<file path="src/rtl/rcu_pkg.sv">
// rcu_pkg: shared sequencer state type and default parameters for the clock/reset unit
package rcu_pkg;
  typedef enum logic [1:0] {IDLE, WAIT, REL, DONE} seq_state_t;
  localparam int CHNL_NUM_DEF = 4;
  localparam int DIV_WIDTH_DEF = 8;
  localparam int DIV_RST_DEF = 1;
  localparam int RST_DLY_DEF = 4;
endpackage

</file>
<file path="src/rtl/rcu_clkdiv_seq_if.sv">
// rcu_clkdiv_seq_if: divider ratio handshake, divided clocks and reset-sequencer signals
interface rcu_clkdiv_seq_if import rcu_pkg::*; #(
  parameter int CHNL_NUM = CHNL_NUM_DEF,
  parameter int DIV_WIDTH = DIV_WIDTH_DEF
);
  logic [CHNL_NUM*DIV_WIDTH-1:0] div_i;
  logic [CHNL_NUM-1:0] div_valid_i, div_ready_o, div_done_o, en_i, clk_trg_o, clk_o, rst_n_o;
  logic seq_start_i, seq_clr_i, seq_busy_o, seq_done_o;
  modport master (
    output div_i, div_valid_i, en_i, seq_start_i, seq_clr_i,
    input div_ready_o, div_done_o, clk_trg_o, clk_o, rst_n_o, seq_busy_o, seq_done_o
  );
  modport slave (
    input div_i, div_valid_i, en_i, seq_start_i, seq_clr_i,
    output div_ready_o, div_done_o, clk_trg_o, clk_o, rst_n_o, seq_busy_o, seq_done_o
  );
endinterface

</file>
<file path="src/rtl/rcu_div_chnl.sv">
// rcu_div_chnl: one clock divider channel with a single-entry pending ratio update
module rcu_div_chnl import rcu_pkg::*; #(
  parameter int DIV_WIDTH = DIV_WIDTH_DEF,
  parameter int DIV_RST = DIV_RST_DEF
) (
  input  logic clk_i,
  input  logic rst_i,
  input  logic [DIV_WIDTH-1:0] div_i,
  input  logic div_valid_i,
  input  logic en_i,
  output logic div_ready_o,
  output logic div_done_o,
  output logic clk_trg_o,
  output logic clk_o
);
  logic [DIV_WIDTH-1:0] div_q, cnt, pend_val;
  logic pend, apply;
  assign clk_trg_o = en_i && cnt == div_q;
  assign apply = pend && (clk_trg_o || !en_i);
  assign div_ready_o = !pend;
  always_ff @(posedge clk_i)
    if (rst_i) begin
      div_q <= DIV_WIDTH'(DIV_RST);
      cnt <= '0;
      pend_val <= '0;
      pend <= 1'b0;
      clk_o <= 1'b0;
      div_done_o <= 1'b0;
    end else begin
      div_done_o <= apply;
      pend <= apply ? 1'b0 : pend || div_valid_i;
      if (!pend && div_valid_i) pend_val <= div_i;
      if (apply) div_q <= pend_val;
      cnt <= apply || clk_trg_o || !en_i ? '0 : cnt + 1'b1;
      clk_o <= !apply && en_i && (clk_o ^ clk_trg_o);
    end
endmodule

</file>
<file path="src/rtl/rcu_clkdiv_seq.sv">
// rcu_clkdiv_seq: per-channel clock dividers plus a staggered reset-release sequencer
module rcu_clkdiv_seq import rcu_pkg::*; #(
  parameter int CHNL_NUM = CHNL_NUM_DEF,
  parameter int DIV_WIDTH = DIV_WIDTH_DEF,
  parameter int DIV_RST = DIV_RST_DEF,
  parameter int RST_DLY = RST_DLY_DEF
) (
  input logic clk_i,
  input logic rst_i,
  rcu_clkdiv_seq_if.slave io
);
  localparam int IDX_W = CHNL_NUM > 1 ? $clog2(CHNL_NUM) : 1;
  localparam int DLY_W = $clog2(RST_DLY + 1);
  logic [CHNL_NUM-1:0] rdy, dn, trg, ck;
  for (genvar k = 0; k < CHNL_NUM; k++) begin : g_chnl
    rcu_div_chnl #(.DIV_WIDTH(DIV_WIDTH), .DIV_RST(DIV_RST)) u_chnl (
      .clk_i(clk_i),
      .rst_i(rst_i),
      .div_i(io.div_i[k*DIV_WIDTH +: DIV_WIDTH]),
      .div_valid_i(io.div_valid_i[k]),
      .en_i(io.en_i[k]),
      .div_ready_o(rdy[k]),
      .div_done_o(dn[k]),
      .clk_trg_o(trg[k]),
      .clk_o(ck[k])
    );
  end
  assign io.div_ready_o = rdy;
  assign io.div_done_o = dn;
  assign io.clk_trg_o = trg;
  assign io.clk_o = ck;
  seq_state_t state, state_nx;
  logic [IDX_W-1:0] idx, idx_nx;
  logic [DLY_W-1:0] dly, dly_nx;
  logic [CHNL_NUM-1:0] rst_n, rst_n_nx;
  logic last;
  assign last = idx == IDX_W'(CHNL_NUM - 1);
  always_ff @(posedge clk_i)
    if (rst_i) begin
      state <= IDLE;
      idx <= '0;
      dly <= '0;
      rst_n <= '0;
    end else begin
      state <= state_nx;
      idx <= idx_nx;
      dly <= dly_nx;
      rst_n <= rst_n_nx;
    end
  always_comb begin
    state_nx = state;
    idx_nx = idx;
    dly_nx = dly;
    rst_n_nx = rst_n;
    if (io.seq_clr_i) begin
      state_nx = IDLE;
      rst_n_nx = '0;
    end else
      case (state)
        IDLE: if (io.seq_start_i) begin
          state_nx = WAIT;
          idx_nx = '0;
          dly_nx = '0;
        end
        WAIT: begin
          dly_nx = dly + 1'b1;
          state_nx = dly == DLY_W'(RST_DLY - 1) ? REL : WAIT;
        end
        REL: begin
          rst_n_nx = rst_n | (CHNL_NUM'(1) << idx);
          dly_nx = '0;
          idx_nx = last ? idx : idx + 1'b1;
          state_nx = last ? DONE : WAIT;
        end
        default: state_nx = state;
      endcase
  end
  assign io.rst_n_o = rst_n;
  assign io.seq_busy_o = state == WAIT || state == REL;
  assign io.seq_done_o = state == DONE;
endmodule

</file>
<file path="src/flat_wrapper.sv">
// flat-port wrapper written by rule: the top's interface ports become plain ports
module rcu_clkdiv_seq_flat import rcu_pkg::*;
#(
  parameter int CHNL_NUM = CHNL_NUM_DEF,
  parameter int DIV_WIDTH = DIV_WIDTH_DEF,
  parameter int DIV_RST = DIV_RST_DEF,
  parameter int RST_DLY = RST_DLY_DEF
)
  (clk_i, rst_i, io_div_i, io_div_valid_i, io_en_i, io_seq_start_i, io_seq_clr_i, io_div_ready_o, io_div_done_o, io_clk_trg_o, io_clk_o, io_rst_n_o, io_seq_busy_o, io_seq_done_o);
  rcu_clkdiv_seq_if #(.CHNL_NUM(CHNL_NUM), .DIV_WIDTH(DIV_WIDTH)) io_i ();
  input logic clk_i;
  input logic rst_i;
  input wire logic [$bits(io_i.div_i)-1:0] io_div_i;
  input wire logic [$bits(io_i.div_valid_i)-1:0] io_div_valid_i;
  input wire logic [$bits(io_i.en_i)-1:0] io_en_i;
  input wire logic [$bits(io_i.seq_start_i)-1:0] io_seq_start_i;
  input wire logic [$bits(io_i.seq_clr_i)-1:0] io_seq_clr_i;
  output wire logic [$bits(io_i.div_ready_o)-1:0] io_div_ready_o;
  output wire logic [$bits(io_i.div_done_o)-1:0] io_div_done_o;
  output wire logic [$bits(io_i.clk_trg_o)-1:0] io_clk_trg_o;
  output wire logic [$bits(io_i.clk_o)-1:0] io_clk_o;
  output wire logic [$bits(io_i.rst_n_o)-1:0] io_rst_n_o;
  output wire logic [$bits(io_i.seq_busy_o)-1:0] io_seq_busy_o;
  output wire logic [$bits(io_i.seq_done_o)-1:0] io_seq_done_o;
  assign io_i.div_i = io_div_i;
  assign io_i.div_valid_i = io_div_valid_i;
  assign io_i.en_i = io_en_i;
  assign io_i.seq_start_i = io_seq_start_i;
  assign io_i.seq_clr_i = io_seq_clr_i;
  assign io_div_ready_o = io_i.div_ready_o;
  assign io_div_done_o = io_i.div_done_o;
  assign io_clk_trg_o = io_i.clk_trg_o;
  assign io_clk_o = io_i.clk_o;
  assign io_rst_n_o = io_i.rst_n_o;
  assign io_seq_busy_o = io_i.seq_busy_o;
  assign io_seq_done_o = io_i.seq_done_o;
  rcu_clkdiv_seq #(.CHNL_NUM(CHNL_NUM), .DIV_WIDTH(DIV_WIDTH), .DIV_RST(DIV_RST), .RST_DLY(RST_DLY)) u_core (.clk_i(clk_i), .rst_i(rst_i), .io(io_i));
endmodule
</file>
<file path="config.mk">
export PLATFORM = ihp-sg13g2
export DESIGN_NAME = rcu_clkdiv_seq_flat
export DESIGN_NICKNAME = d
export VERILOG_FILES = /design/src/rtl/rcu_pkg.sv /design/src/rtl/rcu_clkdiv_seq_if.sv /design/src/rtl/rcu_div_chnl.sv /design/src/rtl/rcu_clkdiv_seq.sv /design/src/flat_wrapper.sv
export SDC_FILE = /design/constraint.sdc
export NUM_CORES = 1
export LEC_CHECK = 0
export BUFFER_PORTS_ARGS = -buffer_cell sg13g2_buf_2
export CAP_MARGIN = 10
export CORE_ASPECT_RATIO = 0.5
export CORE_MARGIN = 30
export CORE_UTILIZATION = 54
export CTS_CLUSTER_DIAMETER = 40
export CTS_CLUSTER_SIZE = 6
export DETAILED_ROUTE_END_ITERATION = 10
export HOLD_SLACK_MARGIN = 0.03
export PLACE_DENSITY_LB_ADDON = 0.15
export SKIP_LAST_GASP = 1
export SYNTH_ARGS = -nofsm -noshare
export SYNTH_HDL_FRONTEND = slang
export SYNTH_HIERARCHICAL = 1
export SYNTH_SLANG_ARGS = --single-unit
</file>
<file path="constraint.sdc">
create_clock -name clk_i -period 1.26 [get_ports clk_i]
set_clock_uncertainty 0.2 [all_clocks]
set_input_delay 0 -clock clk_i [delete_from_list [all_inputs] [get_ports clk_i]]
set_output_delay 0 -clock clk_i [all_outputs]
set_load 0.02 [all_outputs]
</file>
==> out/results.ini, run 1 <==
[floorplanning]
row_count=27
dieArea_mm2=0.0450
io_pins=66
die_height_um=166
initial_utilization=0.561
die_x_um=272
core_area_mm2=0.0216
n_tap_cell=0

[synth]
synth-seq-cells=119
synthTopCellsByArea=dfrbpq_1 (48%), nand4_1 (6.1%), nand2_1 (5.3%), xnor2_1 (4.8%), a21oi_1 (3.8%)
synth_area_mm2=0.0121
post_synth_num_cell_types=32
synth_ff_type=dfrbpq_1
yosysMostFrequentCell=dfrbpq_1
synth_seq_area_share=0.482
yosysTopAreaCellShare=0.482
synth_area_leader_cell=dfrbpq_1
synth_area_per_cell_um2=16.3
netlist_instances=740
ys_top_cells_by_count=dfrbpq_1 (119), nand2_1 (89), nand4_1 (68), a21oi_1 (50), o21ai_1 (47)
yosys_warnings=8

[clock_tree]
cts.clk_slew.worst_paths_ns=0.02
numCtsBuffers=49
clk_path_buf_depth=3
root_buffer=buf_8
clkLatencyLatePin_ns=0.36
cts_tree=done
clock_sinks=119
htree_num_levels=5

[place]
post-dp-hpwl_um=18000
gp_congestion=0.491
io_buffers=65

[sta]
whs_ns=0.0377
min_period_ns=1.45
finalCritPeriodShare=1.15
rsz0062_at_grt=true
fmax_mhz=690
drv_fanout=1
maxSlewViolCount=0
finalSetupViolations=75
hold_viol_final=0
relSlewSlack=0.872
fin_ws_ns=-0.188
tightestPinTransition_ns=0.322

[detailed_routing]
vias=7104
drc=0
viasPerCell=5.88
avgRoutedWirePerCell_um=23.6
ant_nets=0
drtPass1Iterations=5
drt_iter0_markers=508
routed_wirelength_um=28500

[critical_path]
timing.rr.end=u_core/g_chnl[3].u_chnl/div_done_o$_SDFF_PP0_
cp_max_fo=3
crit_path_start_kind=register
worstPathCellList=xnor2_1, and4_2, buf_2, and3_1, buf_8
worstSetupPathType=register to output pin
reg2reg_depth=6
slowest_stage=and4_2
crit_end=io_clk_trg_o[0]
cp_data_required_time_ns=1.06
reg2reg_slack_ns=-0.17
crit_path_start=u_core/g_chnl[0].u_chnl/cnt[0]$_SDFF_PP0_
slowest_delay_ns=0.22
rr_startpoint=u_core/g_chnl[3].u_chnl/cnt[4]$_SDFF_PP0_
crit_path_end_kind=output pin
arrival_ns=1.25

[power]
irDropWorstVdd_mv=10.9
p_total_mw=12.7
leakage_nw=383
power_density_mw_per_mm2=702

[layout]
multi_input_comb_area_mm2=0.00597
n_fill_cell=735
antennaDiodeCount=0
drive_gt1_frac=0.220
nNetsFinal=1245
seq_area_mm2=0.00591
area.growth.synth_to_final_pct=49.9

[global_routing]
antenna_found_initial=0
grt_pass1_wl_um=44300
grt_max_degree=17
grt_usage=0.0803
overflow=0
grt_pass1_vias=6922

[job]
drv_cap=0

[outcome]
violations=fanout limit, setup timing
status=finished, violations left

[hold_path]
min_path_type=primary input to output pin

==> repair_timing <==
action,4_1_cts,5_1_grt
hold buffers,81,0
hold endpoints to repair,119,0
pin swaps,44,77
setup endpoints to repair,30,89
gates resized for setup,81,69
setup buffers,61,37
==> layer usage <==
layer / routed length (um) / vias up / GRT usage / part of all wire
Metal1: - / 3558 / - / -
Metal2: 15800 / 3214 / 0.216 / 0.56
Metal5: 0 / - / 0 / 0
Metal3: 11000 / 332 / 0.114 / 0.39
Metal4: 1680 / 0 / 0.00113 / 0.059
==> worst max-delay path: cells and delay by family, from the launching register on <==
family                 cells  cell delay, ns
AND/OR/NAND/NOR            2            0.37
flip-flops                 1            0.20
buffers and inverters      2            0.18
XOR/XNOR                   1            0.13
==> layout by cell type (no fill, tap or decap), types with 6 or more instances in the layout <==
cell type      synthesis  final
buf_8                  1     52
nor2_1                12     12
buf_4                  5      8
xor2_1                21     21
tiehi                  5    119
and2_1                37     37
buf_2                 20     91
dfrbpq_2               0     47
and3_1                32     31
buf_1                 25    151
nor3_2                 1     33
nand3_1               36     36
nand2b_1               6      6
buf_16                 1     16
dlygate4sd3_1          0     79
nand4_1               68     68
dfrbpq_1             119     72
nand2_1               89     89
inv_1                 10     19
o21ai_1               47     47
nand3b_1              34     34
nor3_1                42     10
nor4_1                 9      6
and4_2                 0      7
xnor2_1               40     40
a21oi_1               50     47
==> cell type report <==
class                   instances  area share
clock inverters                 9     0.00270
repair buffers                348       0.208
inverters                      10     0.00300
flip-flops and latches        119       0.326
tie cells                     119      0.0476
multi-input cells             554       0.329
clock buffers                  49      0.0829
==> kinds of logic after synthesis <==
family | Yosys count | synth area share
xor+xnor | 61 | 0.0732
other cells | 5 | 0.00300
simple gates | 392 | 0.319
compound gates | 101 | 0.0768
flops | 119 | 0.482
buf+inv | 62 | 0.0462
==> sequential cells by signal (all words and copies together), names as in the netlist <==
| register | cells |
|---|---|
| u_core/dly | 3 |
| u_core/g_chnl.u_chnl/div_q | 32 |
| u_core/g_chnl.u_chnl/pend | 4 |
| u_core/g_chnl.u_chnl/div_done_o | 4 |
| u_core/state | 2 |
| u_core/idx | 2 |
| u_core/g_chnl.u_chnl/clk_o | 4 |
| u_core/g_chnl.u_chnl/pend_val | 32 |
| u_core/g_chnl.u_chnl/cnt | 32 |
| u_core/io.rst_n_o | 4 |
==> power breakdown <==
group / total, mW / internal [mW] / switching [mW]
Clock: 5.27 / 3.78 / 1.50
Sequential: 5.50 / 5.39 / 0.106
Combinational: 1.96 / 0.961 / 1.00
==> how the worst min path moves through the flow <==
stage	slack, ns	depth (start not counted)	endpoint	startpoint
2_1_floorplan	-0.15	1	u_core/dly[0]$_SDFFE_PP0P_	rst_i
3_3_place_gp	-0.03	3	u_core/g_chnl[3].u_chnl/pend_val[2]$_SDFFE_PP0P_	io_div_i[26]
3_5_place_dp	-0.03	3	u_core/g_chnl[2].u_chnl/pend_val[0]$_SDFFE_PP0P_	io_div_i[16]
4_1_cts	0.03	3	io_clk_trg_o[3]	io_en_i[3]
5_1_grt	0.06	3	io_clk_trg_o[3]	io_en_i[3]
6_report	0.04	3	io_clk_trg_o[3]	io_en_i[3]
==> per-stage QoR <==
stage                     TNS (ns)  setup WS, ns  cells   util  instance area [um^2]
after global routing        -12.58        -0.285   1208  0.841                 18100
after floorplan                  0         0.107    854      -                 12900
after global placement     -0.0456       -0.0118    999  0.654                 14100
after CTS                    -2.88        -0.173   1181  0.818                 17600
after detailed placement    -0.124       -0.0272   1000  0.654                 14100
final                        -6.00        -0.188   1208  0.841                 18100
No activity file was read; power rests on OpenSTA's default activity.
==> inputs of run 2 (changes only) <==
--- a/config.mk
+++ b/config.mk
@@ -9,7 +9,7 @@
 export CAP_MARGIN = 10
 export CORE_ASPECT_RATIO = 0.5
 export CORE_MARGIN = 30
-export CORE_UTILIZATION = 54
+export CORE_UTILIZATION = 28
 export CTS_CLUSTER_DIAMETER = 40
 export CTS_CLUSTER_SIZE = 6
 export DETAILED_ROUTE_END_ITERATION = 10
==> constraint.sdc (replaced) <==
create_clock -name clk_i -period 1.9 [get_ports clk_i]
set_clock_uncertainty 0.2 [all_clocks]
set_input_delay 0 -clock clk_i [delete_from_list [all_inputs] [get_ports clk_i]]
set_output_delay 0 -clock clk_i [all_outputs]
set_load 0.02 [all_outputs]
==> run 2 against run 1 <==
Compared with the run above: the run ends with fanout limit unresolved; hold slack better by 0.043 ns; non-clock buffer count down 85; utilization down 42 points; design area shrank 1.8%; total power shrank 25%; sequential cell count is the same; combinational power shrank 52%; critical path type is now register to register; highest routed layer unchanged.
==> out/results.ini, run 2 (same netlist as run 1, synthesis figures left out) <==
[outcome]
status=finished, violations left
violations=fanout limit

[critical_path]
arrival_ns=1.75
rr_startpoint=u_core/g_chnl[3].u_chnl/pend$_SDFF_PP0_
reg2reg_depth=6
cp_max_fo=7
worstSetupPathType=register to register
crit_path_start_kind=register
cp_data_required_time_ns=1.86
crit_path_end_kind=register
reg2reg_slack_ns=0.11
timing.rr.end=u_core/g_chnl[3].u_chnl/pend_val[5]$_SDFFE_PP0P_

[clock_tree]
root_buffer=buf_16
clk_path_buf_depth=3
clock_sinks=119
cts_tree=done
htree_num_levels=5
cts.clk_slew.worst_paths_ns=0.02
clkLatencyLatePin_ns=0.29
numCtsBuffers=49

[power]
irDropWorstVdd_mv=7.95
leakage_nw=1650
power_density_mw_per_mm2=536
switchingPower_mw=1.83
p_int_mw=7.72
combPwrFrac=0.099
p_clk_frac=0.519
power_frac_seq=0.382
swShare=0.192
p_total_mw=9.55

[global_routing]
grt_usage=0.0483
grt_max_degree=17
grt_pass1_wl_um=42400
antenna_found_initial=0
overflow=0
grt_pass1_vias=6592

[detailed_routing]
viasPerCell=5.59
drt_iter0_markers=338
drtPass1Iterations=4
vias=6278
routed_wirelength_um=26700
drc=0
avgRoutedWirePerCell_um=23.8
ant_nets=0

[hold_path]
min_from=u_core/io.rst_n_o[3]$_SDFFE_PP0P_
min_to=u_core/io.rst_n_o[3]$_SDFFE_PP0P_
holdPathStages=2
min_path_type=register to register

[sta]
tightestPinTransition_ns=0.365
maxSlewViolCount=0
drv_fanout=1
rsz0062_at_grt=false
fmax_mhz=559
hold_viol_final=0
fin_ws_ns=0.111
finalSetupViolations=0
relSlewSlack=0.855
finalSetupTns_ns=0
whs_ns=0.0805
min_period_ns=1.79
finalCritPeriodShare=0.942

[floorplanning]
io_pins=66
row_count=38
die_height_um=207
dieArea_mm2=0.0732
n_tap_cell=0
initial_utilization=0.287
die_x_um=354
core_area_mm2=0.0421

[place]
pre_cts_slack_ns=0.364
post-dp-hpwl_um=18700
gp_congestion=0.490
io_buffers=65

[layout]
reg_top3=u_core/g_chnl.u_chnl/cnt (32), u_core/g_chnl.u_chnl/div_q (32), u_core/g_chnl.u_chnl/pend_val (32)
area.growth.synth_to_final_pct=47.3
layout_common_cells=dfrbpq_1 (119), tiehi (119), dlygate4sd3_1 (118)
antennaDiodeCount=0
nNetsFinal=1160
drive_gt1_frac=0.110

[job]
drv_cap=0

-- run 2: timing repair --
item / CTS / global route
endpoints found under the hold margin: 108 / 0
hold buffers: 118 / 0
setup buffers: 0 / 4
setup endpoints to repair: 0 / 11
resized for setup: 0 / 3
-- run 2: metal layers --
metal / wire (um) / up-vias / global-route usage
Metal1: - / 3383 / -
Metal2: 15100 / 2805 / 0.123
Metal3: 11300 / 90 / 0.0753
Metal4: 360 / 0 / 0.000176
Metal5: 0 / - / 0
-- run 2: power groups by stage --
stage / combinational, mW / clock [mW] / sequential, mW
after floorplan: 0.550 / 0 / 3.65
after global placement: 0.758 / 0 / 3.67
after detailed placement: 0.756 / 0 / 3.67
after CTS: 0.922 / 5.01 / 3.65
after global routing: 1.04 / 5.14 / 3.66
final: 0.945 / 4.96 / 3.65
-- run 2: area by class of cell --
| type | count | area, um^2 |
|---|---|---|
| repair buffers | 263 | 3120 |
| clock buffers | 49 | 2220 |
| multi-input cells | 554 | 5670 |
| tie cells | 119 | 864 |
| clock inverters | 9 | 49.0 |
| inverters | 10 | 54.4 |
| flip-flops and latches | 119 | 5830 |
| fillers | 2585 | 24300 |
-- run 2: metrics by stage --
stage / instance area, um^2 / std cells / utilization
6_report: 17800 / 1123 / 0.423
5_1_grt: 17800 / 1123 / 0.423
3_5_place_dp: 13600 / 943 / 0.322
3_3_place_gp: 13600 / 943 / 0.322
2_1_floorplan: 12900 / 854 / -
4_1_cts: 17800 / 1119 / 0.422
-- run 2: critical path: stages, from the launching register on --
cell and delay (ns):
dfrbpq_1 0.24, nor2b_1 0.15, buf_2 0.16, nand2_1 0.06, dlygate4sd3_1 0.38, a21oi_1 0.08, dlygate4sd3_1 0.40
-- run 2: worst max-delay path by stage --
stage | endpoint | slack, ns | from | cells past startpoint
floorplan | u_core/g_chnl[0].u_chnl/clk_o$_SDFF_PP0_ | 0.75 | u_core/g_chnl[0].u_chnl/cnt[1]$_SDFF_PP0_ | 5
global placement | u_core/g_chnl[3].u_chnl/cnt[4]$_SDFF_PP0_ | 0.46 | u_core/g_chnl[3].u_chnl/cnt[0]$_SDFF_PP0_ | 5
detailed placement | u_core/g_chnl[3].u_chnl/cnt[4]$_SDFF_PP0_ | 0.36 | u_core/g_chnl[3].u_chnl/cnt[0]$_SDFF_PP0_ | 5
CTS | u_core/g_chnl[0].u_chnl/pend_val[1]$_SDFFE_PP0P_ | 0.09 | u_core/g_chnl[0].u_chnl/pend$_SDFF_PP0_ | 6
global route | u_core/g_chnl[3].u_chnl/pend_val[5]$_SDFFE_PP0P_ | 0.02 | u_core/g_chnl[3].u_chnl/pend$_SDFF_PP0_ | 6
finish | u_core/g_chnl[3].u_chnl/pend_val[5]$_SDFFE_PP0P_ | 0.11 | u_core/g_chnl[3].u_chnl/pend$_SDFF_PP0_ | 6
==> inputs of run 3 (changes only) <==
==> constraint.sdc (replaced) <==
create_clock -name clk_i -period 2.2 [get_ports clk_i]
set_clock_uncertainty 0.2 [all_clocks]
set_input_delay 0.44 -clock clk_i [delete_from_list [all_inputs] [get_ports clk_i]]
set_output_delay 0.44 -clock clk_i [all_outputs]
set_load 0.02 [all_outputs]
==> run 3 against run 2 <==
Compared with the run above: the flow still finishes with violations (fanout limit); combinational power down 31%; final cell count down 11%; clock power down 14%; global-route usage down 0.37 points; sequential share of layout area up 4.1 points; design area down 11%; setup slack better by 0.34 ns; non-clock buffer count down 125; sequential power down 14%; first-iteration DRC count down 36%; hold slack worse by 0.00069 ns; die area unchanged; critical path type is now register to output pin; highest routed layer unchanged.
==> out/results.ini, run 3 (same netlist as run 1, synthesis figures left out) <==
[detailed_routing]
drt_iter0_markers=215
avgRoutedWirePerCell_um=24.5
viasPerCell=5.74
ant_nets=0
drc=0
drtPass1Iterations=4
vias=5732
routed_wirelength_um=24500

[clock_tree]
cts_tree=done
numCtsBuffers=49
clock_sinks=119
clkLatencyLatePin_ns=0.29
htree_num_levels=5
clk_path_buf_depth=3
cts_setup_buffers=0
root_buffer=buf_16
cts_resized=0
cts.clk_slew.worst_paths_ns=0.02
cts_hold_buffers=0

[power]
combPwrFrac=0.081
switchingPower_mw=1.55
power_frac_seq=0.390
p_clk_frac=0.529
power_density_mw_per_mm2=511
swShare=0.192
p_int_mw=6.53
irDropWorstVdd_mv=9.34
leakage_nw=1730

[global_routing]
antenna_found_initial=0
grt_usage=0.0446
grt_pass1_wl_um=39100
grt_max_degree=17
grt_pass1_vias=6109
overflow=0

[sta]
hold_viol_final=0
rsz0062_at_grt=false
drv_fanout=1
min_period_ns=1.75
tightestPinTransition_ns=0.388
maxSlewViolCount=0
finalSetupViolations=0
whs_ns=0.0798
fmax_mhz=572
finalSetupTns_ns=0
finalCritPeriodShare=0.794
relSlewSlack=0.845

[critical_path]
slowest_stage=dfrbpq_1
arrival_ns=1.11
slowest_delay_ns=0.24
cp_max_fo=6
crit_path_end_kind=output pin
worstPathCellList=xnor2_1, and4_1, and3_1, buf_2
cp_data_required_time_ns=1.56
crit_path_start_kind=register
worstSetupPathType=register to output pin
reg2reg_depth=5

[hold_path]
holdPathStages=2
min_path_type=register to register

[floorplanning]
n_tap_cell=0
core_area_mm2=0.0421
dieArea_mm2=0.0732
row_count=38
io_pins=66
initial_utilization=0.287
die_x_um=354
die_height_um=207

[outcome]
status=finished, violations left
violations=fanout limit

[layout]
reg_top3=u_core/g_chnl.u_chnl/cnt (32), u_core/g_chnl.u_chnl/div_q (32), u_core/g_chnl.u_chnl/pend_val (32)
layout_common_cells=dfrbpq_1 (119), tiehi (119), nand2_1 (89)
antennaDiodeCount=0
area.growth.synth_to_final_pct=30.7
drive_gt1_frac=0.120
nNetsFinal=1035

[place]
gp_congestion=0.489
post-dp-hpwl_um=18400
io_buffers=65

[job]
drv_cap=0

[run 3: changes by cell type in the layout (fill, tap and decap cells not counted), sizes merged]
cell | previous run | this run
buf | 194 | 187
dlygate4sd3 | 118 | 0
[run 3: area by class of cell]
cell class | count | area (um^2)
Sequential cell | 119 | 5830
Timing Repair Buffer | 138 | 1120
Clock buffer | 49 | 2220
Multi-Input combinational cell | 554 | 5670
Fill cell | 2702 | 26300
Clock inverter | 9 | 49.0
Tie cell | 119 | 864
Inverter | 10 | 54.4
[run 3: worst max-delay path: cells and delay by family (launching register included)]
kind | cells | cell delay [ns]
xor gates and xnor gates | 1 | 0.13
buffers and inverters | 1 | 0.11
DFF | 1 | 0.24
and+or+nand+nor | 2 | 0.34
[run 3: power by group through the flow]
stage          sequential, mW  clock, mW  combinational [mW]
2_1_floorplan            3.15          0               0.475
3_3_place_gp             3.17          0               0.657
3_5_place_dp             3.17          0               0.656
4_1_cts                  3.15       4.34               0.660
5_1_grt                  3.17       4.46               0.736
6_report                 3.15       4.28               0.656
[run 3: final timing paths]
kind / endpoint / start / slack (ns)
worst min register to register: u_core/io.rst_n_o[1]$_SDFFE_PP0P_ / u_core/io.rst_n_o[1]$_SDFFE_PP0P_ / 0.08
worst max-delay path: io_clk_trg_o[1] / u_core/g_chnl[1].u_chnl/cnt[0]$_SDFF_PP0_ / 0.45
worst max register to register: u_core/g_chnl[1].u_chnl/cnt[6]$_SDFF_PP0_ / u_core/g_chnl[1].u_chnl/cnt[0]$_SDFF_PP0_ / 0.59
worst min-delay path: u_core/io.rst_n_o[1]$_SDFFE_PP0P_ / u_core/io.rst_n_o[1]$_SDFFE_PP0P_ / 0.08
[run 3: layer usage]
metal   part of all wire  wire, um  vias to the layer above  GRT usage
Metal5                 0         0                        -          0
Metal4            0.0083       204                        0   0.000821
Metal3              0.44     10900                       40     0.0738
Metal2              0.55     13400                     2564      0.108
Metal1                 -         -                     3128          -
[run 3: per-stage QoR]
step / setup slack [ns] / utilization / area (um^2) / power, mW / std cells
floorplan: 0.657 / - / 12900 / 3.63 / 854
global placement: 0.582 / 0.321 / 13500 / 3.83 / 940
detailed placement: 0.563 / 0.321 / 13500 / 3.83 / 940
CTS: 0.390 / 0.375 / 15800 / 8.15 / 998
global route: 0.327 / 0.375 / 15800 / 8.36 / 998
finish: 0.453 / 0.375 / 15800 / 8.09 / 998
